$ cat config.mk
export PLATFORM = ihp-sg13g2
export DESIGN_NAME = ws2812_arbiter
export DESIGN_NICKNAME = d
export VERILOG_FILES = /design/src/rtl/ws2812_pkg.sv /design/src/rtl/ws2812_arb_pick.sv /design/src/rtl/ws2812_arbiter.sv
export SDC_FILE = /design/constraint.sdc
export NUM_CORES = 1
export LEC_CHECK = 0
export BUFFER_PORTS_ARGS = -buffer_cell sg13g2_buf_4
export CORE_ASPECT_RATIO = 0.6
export CORE_MARGIN = 20
export CORE_UTILIZATION = 40
export DETAILED_ROUTE_END_ITERATION = 7
export GPL_TIMING_DRIVEN = 1
export PLACE_DENSITY_LB_ADDON = 0.12
export SYNTH_ARGS = -nofsm -noshare
export SYNTH_HDL_FRONTEND = slang
export SYNTH_SLANG_ARGS = --single-unit
$ cat constraint.sdc
create_clock -name sys_clk -period 1.79 [get_ports sys_clk]
set_clock_uncertainty 0.15 [all_clocks]
set_input_delay 0.179 -clock sys_clk [delete_from_list [all_inputs] [get_ports sys_clk]]
set_output_delay 0.179 -clock sys_clk [all_outputs]
set_load 0.05 [all_outputs]
$ cat src/rtl/ws2812_pkg.sv
// Shared widths, default timing constants and FSM encoding for the WS2812 frame path.
package ws2812_pkg;
  localparam int PIX_W           = 6;
  localparam int DATA_W          = 24;
  localparam int LATCH_CYC_DEF   = 15000;
  localparam int TIMEOUT_CYC_DEF = 2000000;

  typedef enum logic [1:0] {IDLE, START, STREAM, LATCH} state_t;
endpackage

$ cat src/rtl/ws2812_arb_pick.sv
// Combinational grant picker: the mode-preferred requester if it is pending,
// otherwise the lowest pending index.
module ws2812_arb_pick #(
  parameter int NUM_REQ = 2
) (
  input  logic [NUM_REQ-1:0] pending,
  input  logic [1:0]         mode,
  output logic [1:0]         grant,
  output logic               valid
);
  always_comb begin
    grant = 2'd0;
    valid = |pending;
    for (int i = NUM_REQ - 1; i >= 0; i--) begin
      if (pending[i]) grant = i[1:0];
    end
    if (mode == 2'b00 && pending[0]) grant = 2'd0;
    else if (mode == 2'b10 && pending[1]) grant = 2'd1;
  end
endmodule

$ cat src/rtl/ws2812_arbiter.sv
// Grants the shared ws2812_ctrl to one requester for a whole frame, routes pixel
// fetches to the owner, enforces the latch gap and aborts stalled frames.
module ws2812_arbiter
  import ws2812_pkg::*;
#(
  parameter int NUM_REQ     = 2,
  parameter int LED_NUM     = 64,
  parameter int LATCH_CYC   = LATCH_CYC_DEF,
  parameter int TIMEOUT_CYC = TIMEOUT_CYC_DEF
) (
  input  logic                      sys_clk,
  input  logic                      sys_rst_n,
  input  logic [1:0]                mode,
  input  logic [NUM_REQ-1:0]        req_start,
  input  logic [NUM_REQ*PIX_W-1:0]  req_cfg_num,
  input  logic [NUM_REQ*DATA_W-1:0] req_cfg_data,
  output logic [NUM_REQ-1:0]        req_cfg_start,
  output logic [NUM_REQ-1:0]        req_done,
  input  logic                      ctrl_cfg_start,
  output logic                      ctrl_start,
  output logic [PIX_W-1:0]          ctrl_cfg_num,
  output logic [DATA_W-1:0]         ctrl_cfg_data,
  output logic                      busy,
  output logic [1:0]                owner,
  output logic                      timeout_err
);
  localparam int PIX_CW = (LED_NUM > 1) ? $clog2(LED_NUM) : 1;
  localparam int LAT_CW = (LATCH_CYC > 1) ? $clog2(LATCH_CYC) : 1;
  localparam int WD_CW  = (TIMEOUT_CYC > 1) ? $clog2(TIMEOUT_CYC) : 1;
  localparam logic [PIX_CW-1:0] PIX_LAST = PIX_CW'(LED_NUM - 1);
  localparam logic [LAT_CW-1:0] LAT_LAST = LAT_CW'(LATCH_CYC - 1);
  localparam logic [WD_CW-1:0]  WD_LAST  = WD_CW'(TIMEOUT_CYC - 1);

  state_t              state, state_nxt;
  logic [NUM_REQ-1:0]  pending, grant_oh;
  logic [1:0]          pick_grant;
  logic                pick_vld, grant_now;
  logic [PIX_CW-1:0]   pix_cnt;
  logic [LAT_CW-1:0]   lat_cnt;
  logic [WD_CW-1:0]    wd_cnt;
  logic                last_pix, done_pulse;

  ws2812_arb_pick #(.NUM_REQ(NUM_REQ)) u_pick (
    .pending (pending),
    .mode    (mode),
    .grant   (pick_grant),
    .valid   (pick_vld)
  );

  assign grant_now = (state == IDLE) && pick_vld;
  assign grant_oh  = NUM_REQ'(1) << pick_grant;
  assign last_pix  = ctrl_cfg_start && (pix_cnt == PIX_LAST);

  always_ff @(posedge sys_clk or negedge sys_rst_n) begin
    if (!sys_rst_n) state <= IDLE;
    else            state <= state_nxt;
  end

  // A completed frame takes priority over a watchdog hit in the same cycle.
  always_comb begin
    state_nxt   = state;
    ctrl_start  = 1'b0;
    busy        = 1'b0;
    timeout_err = 1'b0;
    done_pulse  = 1'b0;
    case (state)
      IDLE:   if (pick_vld) state_nxt = START;
      START: begin
        busy       = 1'b1;
        ctrl_start = 1'b1;
        state_nxt  = STREAM;
      end
      STREAM: begin
        busy = 1'b1;
        if (last_pix) begin
          state_nxt = LATCH;
        end else if (wd_cnt == WD_LAST) begin
          timeout_err = 1'b1;
          state_nxt   = IDLE;
        end
      end
      LATCH: begin
        busy = 1'b1;
        if (lat_cnt == LAT_LAST) begin
          done_pulse = 1'b1;
          state_nxt  = IDLE;
        end
      end
      default: state_nxt = IDLE;
    endcase
  end

  always_comb begin
    req_cfg_start = '0;
    req_done      = '0;
    ctrl_cfg_num  = '0;
    ctrl_cfg_data = '0;
    for (int i = 0; i < NUM_REQ; i++) begin
      if (owner == i[1:0]) begin
        req_cfg_start[i] = (state == STREAM) && ctrl_cfg_start;
        req_done[i]      = done_pulse;
        if (busy) begin
          ctrl_cfg_num  = req_cfg_num[PIX_W*i +: PIX_W];
          ctrl_cfg_data = req_cfg_data[DATA_W*i +: DATA_W];
        end
      end
    end
  end

  always_ff @(posedge sys_clk or negedge sys_rst_n) begin
    if (!sys_rst_n) begin
      pending <= '0;
      owner   <= 2'd0;
      pix_cnt <= '0;
      lat_cnt <= '0;
      wd_cnt  <= '0;
    end else begin
      pending <= (pending & ~(grant_now ? grant_oh : '0)) | req_start;
      if (grant_now) owner <= pick_grant;

      if (state == START)                                      pix_cnt <= '0;
      else if (state == STREAM && ctrl_cfg_start && !last_pix) pix_cnt <= pix_cnt + 1'b1;

      if (state == START)       wd_cnt <= '0;
      else if (state == STREAM) wd_cnt <= wd_cnt + 1'b1;

      if (state == LATCH) lat_cnt <= lat_cnt + 1'b1;
      else                lat_cnt <= '0;
    end
  end
endmodule

======== Yosys cells after proc, flatten, opt, wreduce, memory -nomap -nowiden ========
Cells that the tools add are included.
storage, ports and cells
  register bits after elaboration ......... 47
  latch bits .............................. 0
  memory bits (writable) .................. 0
  ROM bits ................................ 0
  bits of input ports ..................... 67
  memories ................................ 0
operators by class
  add/sub/neg operators ................... 3
  multiply operators ...................... 0
  divide/modulo/power cells ............... 0
  magnitude comparators ................... 0
  eq/ne operators ......................... 11
  shift operators ......................... 1
  multiplexer cells ....................... 34
  bitwise gates (word level) .............. 3
  reduce and logical (&&, ||, !) cells .... 15
operator list
  kind                                            count
  2-to-1 mux 24 bit                               4
  2-to-1 mux 21 bit                               2
  2-to-1 mux 6 bit                                6
  adder 21 x 1 -> 21 bit (second input constant)  1
  == test 21 bit (second input constant)          1
  adder 14 x 1 -> 14 bit (second input constant)  1
  == test 14 bit (second input constant)          1
  2-to-1 mux 1 bit                                14
  2-to-1 mux 14 bit                               1
  2-to-1 mux 2 bit                                6
  one-hot mux 2 bit (4 select lines)              1
  adder 6 x 1 -> 6 bit (second input constant)    1
  == test 2 bit (second input constant)           3
  == test 6 bit (second input constant)           1
  logical AND 1 bit                               6
  zero test 2 bit                                 3
  == test 2 x 1 -> 1 bit (second input constant)  2
  != test 2 bit (second input constant)           2
  nonzero test 2 bit                              2
  != test 3 bit (second input constant)           1
  AND reduction 3 bit                             1
  OR reduction 3 bit                              1
  AND 2 bit                                       1
  inverter 2 bit                                  1
  other kinds (4)                                 4

======== Longest topological paths before layout ========
Gate-level depths: netlist (run 1).
  depth after elaboration ................. 9
  depth in mapped cells ................... 6
  depth with buffers taken out ............ 5

======== Hierarchy ========
A second synthesis (run 1) with hierarchy kept.
unflattened totals
  cell total of the unflattened synthesis .. 381
  area, all modules ....................... 5,372.4 um2
modules (own cells, without submodules)
  module           times used  cells an instance  area each (um2)
  ws2812_arbiter   1           375                5,319.8
  ws2812_arb_pick  1           6                  52.6

======== Worst setup path after synthesis (run 1) ========
Ideal clock, no wire load.
  path type ............................... register -> output
  start point ............................. reg owner[0]
  end point ............................... out req_cfg_start[0]
  data arrival time ....................... 1.104 ns
  setup slack ............................. 0.357 ns
  stages on the path, launching flop included .. 4
  cells stage by stage .................... dfrbpq_1 buf_1 buf_1 nor3_1
between the ends
  longest elaborated chain between the ends .. 2
RTL lines
  what                      line                   RTL
  start: declaration        ws2812_arbiter.sv:24   output logic [1:0] owner,
  start signal: assignment  ws2812_arbiter.sv:119  if (grant_now) owner <= pick_grant;
  zero test 2 bit           ws2812_arbiter.sv:99   if (owner == i[1:0]) begin
  2-to-1 mux 1 bit          ws2812_arbiter.sv:99
  end: declaration          ws2812_arbiter.sv:17   output logic [NUM_REQ-1:0] req_cfg_start,
Every way passes these cells.

======== Worst setup path after layout (run 1) ========
  start point ............................. reg state[1]
  end point ............................... out req_cfg_start[1]
between the ends
  longest elaborated chain between the ends .. 3
RTL lines
  what                      line                   RTL
  start: declaration        ws2812_arbiter.sv:34   state_t state, state_nxt;
  start signal: assignment  ws2812_arbiter.sv:56   else state <= state_nxt;
  == test 2 bit             ws2812_arbiter.sv:100  req_cfg_start[i] = (state == STREAM) && ctrl_cfg_start;
  logical AND 1 bit         ws2812_arbiter.sv:100
  2-to-1 mux 1 bit          ws2812_arbiter.sv:99
Every way passes these cells.

==> reports/qor.yml, run 1 <==
setup_viol: 0
antenna_cells: 0
hp-class: "in2reg"
max-cap-violations: 0
rrSetupSlack_ns: 0.26
port_buffers: 104
regArea_mm2: 0.002253
syn_area_per_cell_um2: 14.01
fin_nets: 580
netlist_instances: 382
p_leak_uw: 0.3729
cp.arrival_ns: 1.28
synth_comb_area_leader: "simple AND/OR/NAND/NOR gates"
ys_seq_elements: 46
relSlewSlack_pct: 84.63
grt_use_total_pct: 7.544
placedCellCount: 502
cp_num_buf_inv: 3
fin_cells: 513
synth-simple-area-share_pct: 33.74
cts_buffer_depth: 2
cts_tree: "built"
fp-row-count: 22
num_vias: 3038
taps: 0
drv_fanout: 0
synth-compound-area-share_pct: 12.88
avgViaCountPerCell: 5.922
final.setup.worst_slack_ns: 0.1787
period_minus_slack_ns: 1.611
fmax_mhz: 620.6
fin_setup_tns_ns: 0
finalInstanceArea_mm2: 0.007201
synth.area.mux_share_pct: 2.747
slowest_delay_ns: 0.25
dr.pass1.iters: 4
period_share_pct: 90.02
drv_slew: 0
cp-end-kind: "output port"
rsz0062_at_grt: "false"
grt_pass1_wl_mm: 20.76
wire_per_inst_um: 26.81
cpLargestDelayFamily: "buffers and inverters"
dpl.hpwl_mm: 11.59
cts_hold_buffers: 0
yosysWarnings: 1
fill_cells: 670
cts_max_level: 3
ir_drop_mv: 2.977
multiInputGateArea_mm2: 0.002845
post-cts-setup-buffer-count: 0
drive_above_1_share_pct: 23.39
yosysUniqueCellTypes: 30
hold_violations: 0
worstSetupPathType: "reg2out"
antenna_left: 0
grt_pass1_vias: 3068
setup.worst_path.start_class: "register"
synth_area_mm2: 0.005351
wl_metal2_mm: 6.285
die_w_um: 189.3
start_util_pct: 43.24
status: "finished, final reports clean"
syn_to_final_growth_pct: 34.59
core_mm2: 0.01237
drc: 0
antenna_found_initial: 0
clk_latency_ns: 0.18
io_pins: 106
wl_metal4_um: 103
drtIter0Drc: 177
synth-xor-area-share_pct: 3.798
ys_seq_area_share_pct: 42.12
path_cells: "buf_2 -> nor2b_1 -> buf_1 -> and3_1 -> buf_4"
gp_congestion: 0.6056
path_clk_slew_ns: 0.03
cts_sinks: 46
grt_max_degree: 9
hold_ws_ns: 0.01674
crit_slowest_cell: "dfrbpq_1"
cts_buffers: 9
detailed_place.area_mm2: 0.006978
dpl_worst_slack_ns: 0.2873
crit_required_ns: 1.46
finalWirelength_mm: 13.75
cts_resized: 0
die_area_mm2: 0.02453
power_density_mw_per_mm2: 307.4
crit_path_max_fanout: 7
overflow: 0
route.metal3.wl_mm: 7.363
syn_nets: 449
root_buffer: "buf_8"
tightest_slew_ns: 0.3854
die_h_um: 129.6
-- routing by layer --
metal | share of wire (%) | global-route usage [%]
Metal2 | 46 | 16.09
Metal3 | 54 | 14.27
Metal4 | 0.75 | 0
Metal5 | 0 | 0
-- path summary, 6_finish.rpt --
path,startpoint,end,cells past startpoint
max,state[1],req_cfg_start[1],5
min,req_start[1],pending[1],2
max reg2reg,wd_cnt[5],wd_cnt[20],4
min reg2reg,pending[0],owner[0],1
max in group asynchronous,sys_rst_n,pix_cnt[4],3
min in group asynchronous,sys_rst_n,lat_cnt[7],1
-- flip-flops by register name, summed over array words and instances, names as in the netlist --
name / count
wd_cnt: 21
lat_cnt: 14
pix_cnt: 6
pending: 2
state: 2
owner: 1
-- worst register-to-register path: cells and delay by family (launching register included) --
family | cells | stage delay (ns)
mux | 1 | 0.16
simple gates | 3 | 0.89
flops | 1 | 0.22
-- layout by cell type, fill, tap and decap left out, drive strengths merged --
cell type,netlist,layout
a21o,3,3
a21oi,47,47
a221oi,2,2
a22oi,3,3
and2,8,8
and3,6,6
and4,6,6
buf,19,148
dfrbpq,46,46
inv,19,21
mux2,8,8
nand2,51,51
nand2b,36,36
nand3,19,19
nand3b,1,1
nand4,13,13
nor2,33,33
nor2b,7,7
nor3,12,12
nor4,7,7
o21ai,18,18
or2,2,2
or3,1,1
tielo,1,1
xnor2,9,9
xor2,5,5
-- cell usage after synthesis --
master | count | share of area [%]
a21o_1 | 3 | 0.71
a21oi_1 | 47 | 8.0
a221oi_1 | 2 | 0.54
a22oi_1 | 3 | 0.61
and2_1 | 8 | 1.4
and3_1 | 6 | 1.4
and4_1 | 6 | 1.6
buf_1 | 17 | 2.3
buf_2 | 2 | 0.34
dfrbpq_1 | 46 | 42
inv_1 | 19 | 1.9
mux2_1 | 7 | 2.4
mux2_2 | 1 | 0.37
nand2_1 | 51 | 6.9
nand2b_1 | 35 | 5.9
nand2b_2 | 1 | 0.27
nand3_1 | 19 | 3.2
nand3b_1 | 1 | 0.24
nand4_1 | 13 | 2.6
nor2_1 | 33 | 4.5
nor2b_1 | 7 | 1.2
nor3_1 | 12 | 2.0
nor4_1 | 5 | 1.0
nor4_2 | 2 | 0.81
o21ai_1 | 18 | 3.1
or2_1 | 2 | 0.34
or3_1 | 1 | 0.24
tielo | 1 | 0.14
xnor2_1 | 9 | 2.4
xor2_1 | 5 | 1.4
-- metrics by stage --
stage	util [%]	total power (uW)
finish	58.20	2214
global route	58.20	2271
CTS	58.20	2227
detailed placement	56.39	1594
global placement	56.39	1593
floorplan	-	1451
-- power by group --
part	total [uW]	switching [uW]	internal, uW
registers	1360	0.0000000000000484	1360
clock network	632	260	372
logic	223	110	113
-- layout make-up --
| cell class | instances | share of cell area [%] |
|---|---|---|
| clock buffer | 9 | 2.948 |
| multi-input combinational | 297 | 39.51 |
| timing repair buffer | 139 | 24.57 |
| sequential | 46 | 31.29 |
| clock inverter | 2 | 0.1512 |
| tie | 1 | 0.1008 |
| inverter | 19 | 1.436 |
-- cell families after synthesis --
| logic type | count (synthesis) |
|---|---|
| AOI/OAI and AO/OA | 73 |
| DFF | 46 |
| xor gates and xnor gates | 14 |
| and+or+nand+nor | 202 |
| muxes | 8 |
| other | 1 |
| buffers and inverters | 38 |
Power figures use the tool's default switching activity.
==> run 2, diff against run 1 <==
--- a/config.mk
+++ b/config.mk
@@ -15,3 +15,4 @@
 export SYNTH_ARGS = -nofsm -noshare
 export SYNTH_HDL_FRONTEND = slang
 export SYNTH_SLANG_ARGS = --single-unit
+export TNS_END_PERCENT = 50
==> constraint.sdc (replaced) <==
create_clock -name sys_clk -period 1.9 [get_ports sys_clk]
set_clock_uncertainty 0.15 [all_clocks]
set_input_delay 0.19 -clock sys_clk [delete_from_list [all_inputs] [get_ports sys_clk]]
set_output_delay 0.19 -clock sys_clk [all_outputs]
set_load 0.05 [all_outputs]
==> reports/qor.yml, run 2 (same netlist as run 1, synthesis figures left out) <==
status: "finished, final reports clean"  # unchanged
fin_setup_tns_ns: 0  # unchanged
hp-class: "in2reg"  # unchanged
clk_latency_ns: 0.18  # about the same
grt_max_degree: 9  # unchanged
fill_cells: 684  # was 670
dpl_worst_slack_ns: 0.3915  # was 0.2873 ns
avgViaCountPerCell: 5.910  # was 5.922
highest_layer: "Metal4"  # unchanged
setup_viol: 0  # unchanged
die_h_um: 129.6  # unchanged
num_vias: 3032  # was 3,038
slowest_delay_ns: 0.26  # was 0.25 ns
drtIter0Drc: 158  # was 177
fin_cells: 513  # unchanged
antenna_found_initial: 0  # unchanged
drv_slew: 0  # unchanged
rrSetupSlack_ns: 0.34  # was 0.26 ns
setup.worst_path.start_class: "register"  # unchanged
post-cts-setup-buffer-count: 0  # unchanged
overflow: 0  # unchanged
cts_sinks: 46  # unchanged
cpLargestDelayFamily: "simple AND/OR/NAND/NOR gates"  # was buffers and inverters
start_util_pct: 43.24  # unchanged
grt_pass1_wl_mm: 20.37  # was 20.76 mm
io_pins: 106  # unchanged
dpl.hpwl_mm: 11.09  # was 11.59 mm
die_w_um: 189.3  # unchanged
drv_fanout: 0  # unchanged
hold_violations: 0  # unchanged
cp-end-kind: "output port"  # unchanged
die_area_mm2: 0.02453  # unchanged
largest_reg_flops: 21  # unchanged
wire_per_inst_um: 25.49  # was 26.81 um
port_buffers: 104  # unchanged
cp_num_buf_inv: 1  # was 3
finalWirelength_mm: 13.08  # was 13.75 mm
cts_max_level: 3  # unchanged
crit_path_max_fanout: 6  # was 7
drc: 0  # unchanged
rsz0062_at_grt: "false"  # unchanged
period_minus_slack_ns: 1.616
wl_metal4_um: 86  # was 103 um
crit_required_ns: 1.56  # was 1.46 ns
ir_drop_mv: 6.872  # was 2.977 mV
taps: 0  # unchanged
crit_slowest_cell: "nor4_1"  # was dfrbpq_1
max-cap-violations: 0  # unchanged
layout_commonest_cell: "buf_4"  # unchanged
p_sw_share_pct: 16.38  # was 16.68%
hold_ws_ns: 0.02742  # was 0.01674 ns
antenna_cells: 0  # unchanged
drive_above_1_share_pct: 23.20  # was 23.39%
whs_endpoint: "pending[1]"  # unchanged
root_buffer: "buf_8"  # unchanged
hold_depth: 2  # unchanged
cts_resized: 0  # unchanged
p_clk_share_pct: 28.4  # was 28.6%
period_share_pct: 85.06
cts_buffer_depth: 2  # unchanged
path_cells: "nor4_1 -> nand3_1 -> nor4_1 -> nor2b_1 -> buf_4"  # was buf_2 -> nor2b_1 -> buf_1 -> and3_1 -> buf_4
fin_nets: 580  # unchanged
final.setup.worst_slack_ns: 0.2838  # was 0.1787 ns
gp_congestion: 0.6154  # was 0.6056
power_density_mw_per_mm2: 288.7  # was 307.4 mW/mm2
core_mm2: 0.01237  # unchanged
grt_use_total_pct: 7.289  # was 7.544%
placedCellCount: 502  # unchanged
intPower_uw: 1737  # was 1844 uW
syn_to_final_growth_pct: 34.55  # was 34.59%
p_leak_uw: 0.3728  # was 0.3729 uW
p_sw_uw: 340.5  # was 369.3 uW
cts_tree: "built"  # unchanged
relSlewSlack_pct: 84.07  # was 84.63%
fmax_mhz: 618.7
grt_pass1_vias: 3064  # was 3,068
antenna_left: 0  # unchanged
cp.arrival_ns: 1.28  # about the same
cts_hold_buffers: 0  # unchanged
r2r_end: "wd_cnt[20]"  # unchanged
finalPower_uw: 2078  # was 2214 uW
path_clk_slew_ns: 0.03  # about the same
worstSetupPathType: "reg2out"  # unchanged
seqPwrFrac_pct: 61.6  # was 61.4%
hold_start: "req_start[1]"  # unchanged
cts_buffers: 9  # unchanged
largest_register: "wd_cnt"  # unchanged
combinationalPowerShare_pct: 10.0  # was 10.1%
cp_common_cell: "nor4_1"
layout_common_cells: "buf_4, nand2_1, a21oi_1"  # unchanged
dr.pass1.iters: 4  # unchanged
route.metal3.wl_mm: 6.603  # was 7.363 mm
tightest_slew_ns: 0.3994  # was 0.3854 ns
ff2ff_path_depth: 4  # unchanged
reg_top3: "wd_cnt: 21 flops, lat_cnt: 14 flops, pix_cnt: 6 flops"  # unchanged
fp-row-count: 22  # unchanged
timing.rr.start: "wd_cnt[1]"  # was wd_cnt[5]
wl_metal2_mm: 6.388  # was 6.285 mm
run 2: layout make-up:
| type | instances | area (um2) | share of cell area, % |
|---|---|---|---|
| multi-input combinational | 297 | 2845 | 39.52 |
| sequential | 46 | 2253 | 31.30 |
| timing repair buffer | 139 | 1767 | 24.55 |
| clock buffer | 9 | 212.3 | 2.949 |
| inverter | 19 | 103.4 | 1.436 |
| clock inverter | 2 | 10.89 | 0.1512 |
| tie | 1 | 7.258 | 0.1008 |
run 2: metrics by stage:
step                util, %  cell area [um2]
floorplan                 -             5351
global placement      56.38             6976
detailed placement    56.38             6976
CTS                   58.18             7200
global route          58.18             7200
finish                58.18             7200
run 2: how the worst max path moves through the flow:
| stage | startpoint | endpoint | slack [ns] | cells after the start |
|---|---|---|---|---|
| after floorplan | owner[0] | req_cfg_start[0] | 0.46 | 3 |
| after global placement | wd_cnt[1] | wd_cnt[20] | 0.41 | 4 |
| after detailed placement | wd_cnt[1] | wd_cnt[20] | 0.39 | 4 |
| after CTS | state[1] | ctrl_start | 0.24 | 4 |
| after global routing | state[1] | ctrl_start | 0.10 | 4 |
| final | wd_cnt[12] | timeout_err | 0.28 | 5 |
run 2: power groups by stage:
stage	Clock, uW	Combinational, uW	Sequential, uW
after detailed placement	0	209	1290
after global placement	0	207	1290
final	590	208	1280
after CTS	604	210	1280
after floorplan	0	74.7	1290
after global routing	637	219	1280
run 2: routing by layer:
layer | track usage (%) | vias to the layer above
Metal5 | 0 | -
Metal4 | 0 | 0
Metal3 | 13.08 | 26
Metal2 | 16.51 | 1400
Metal1 | - | 1606
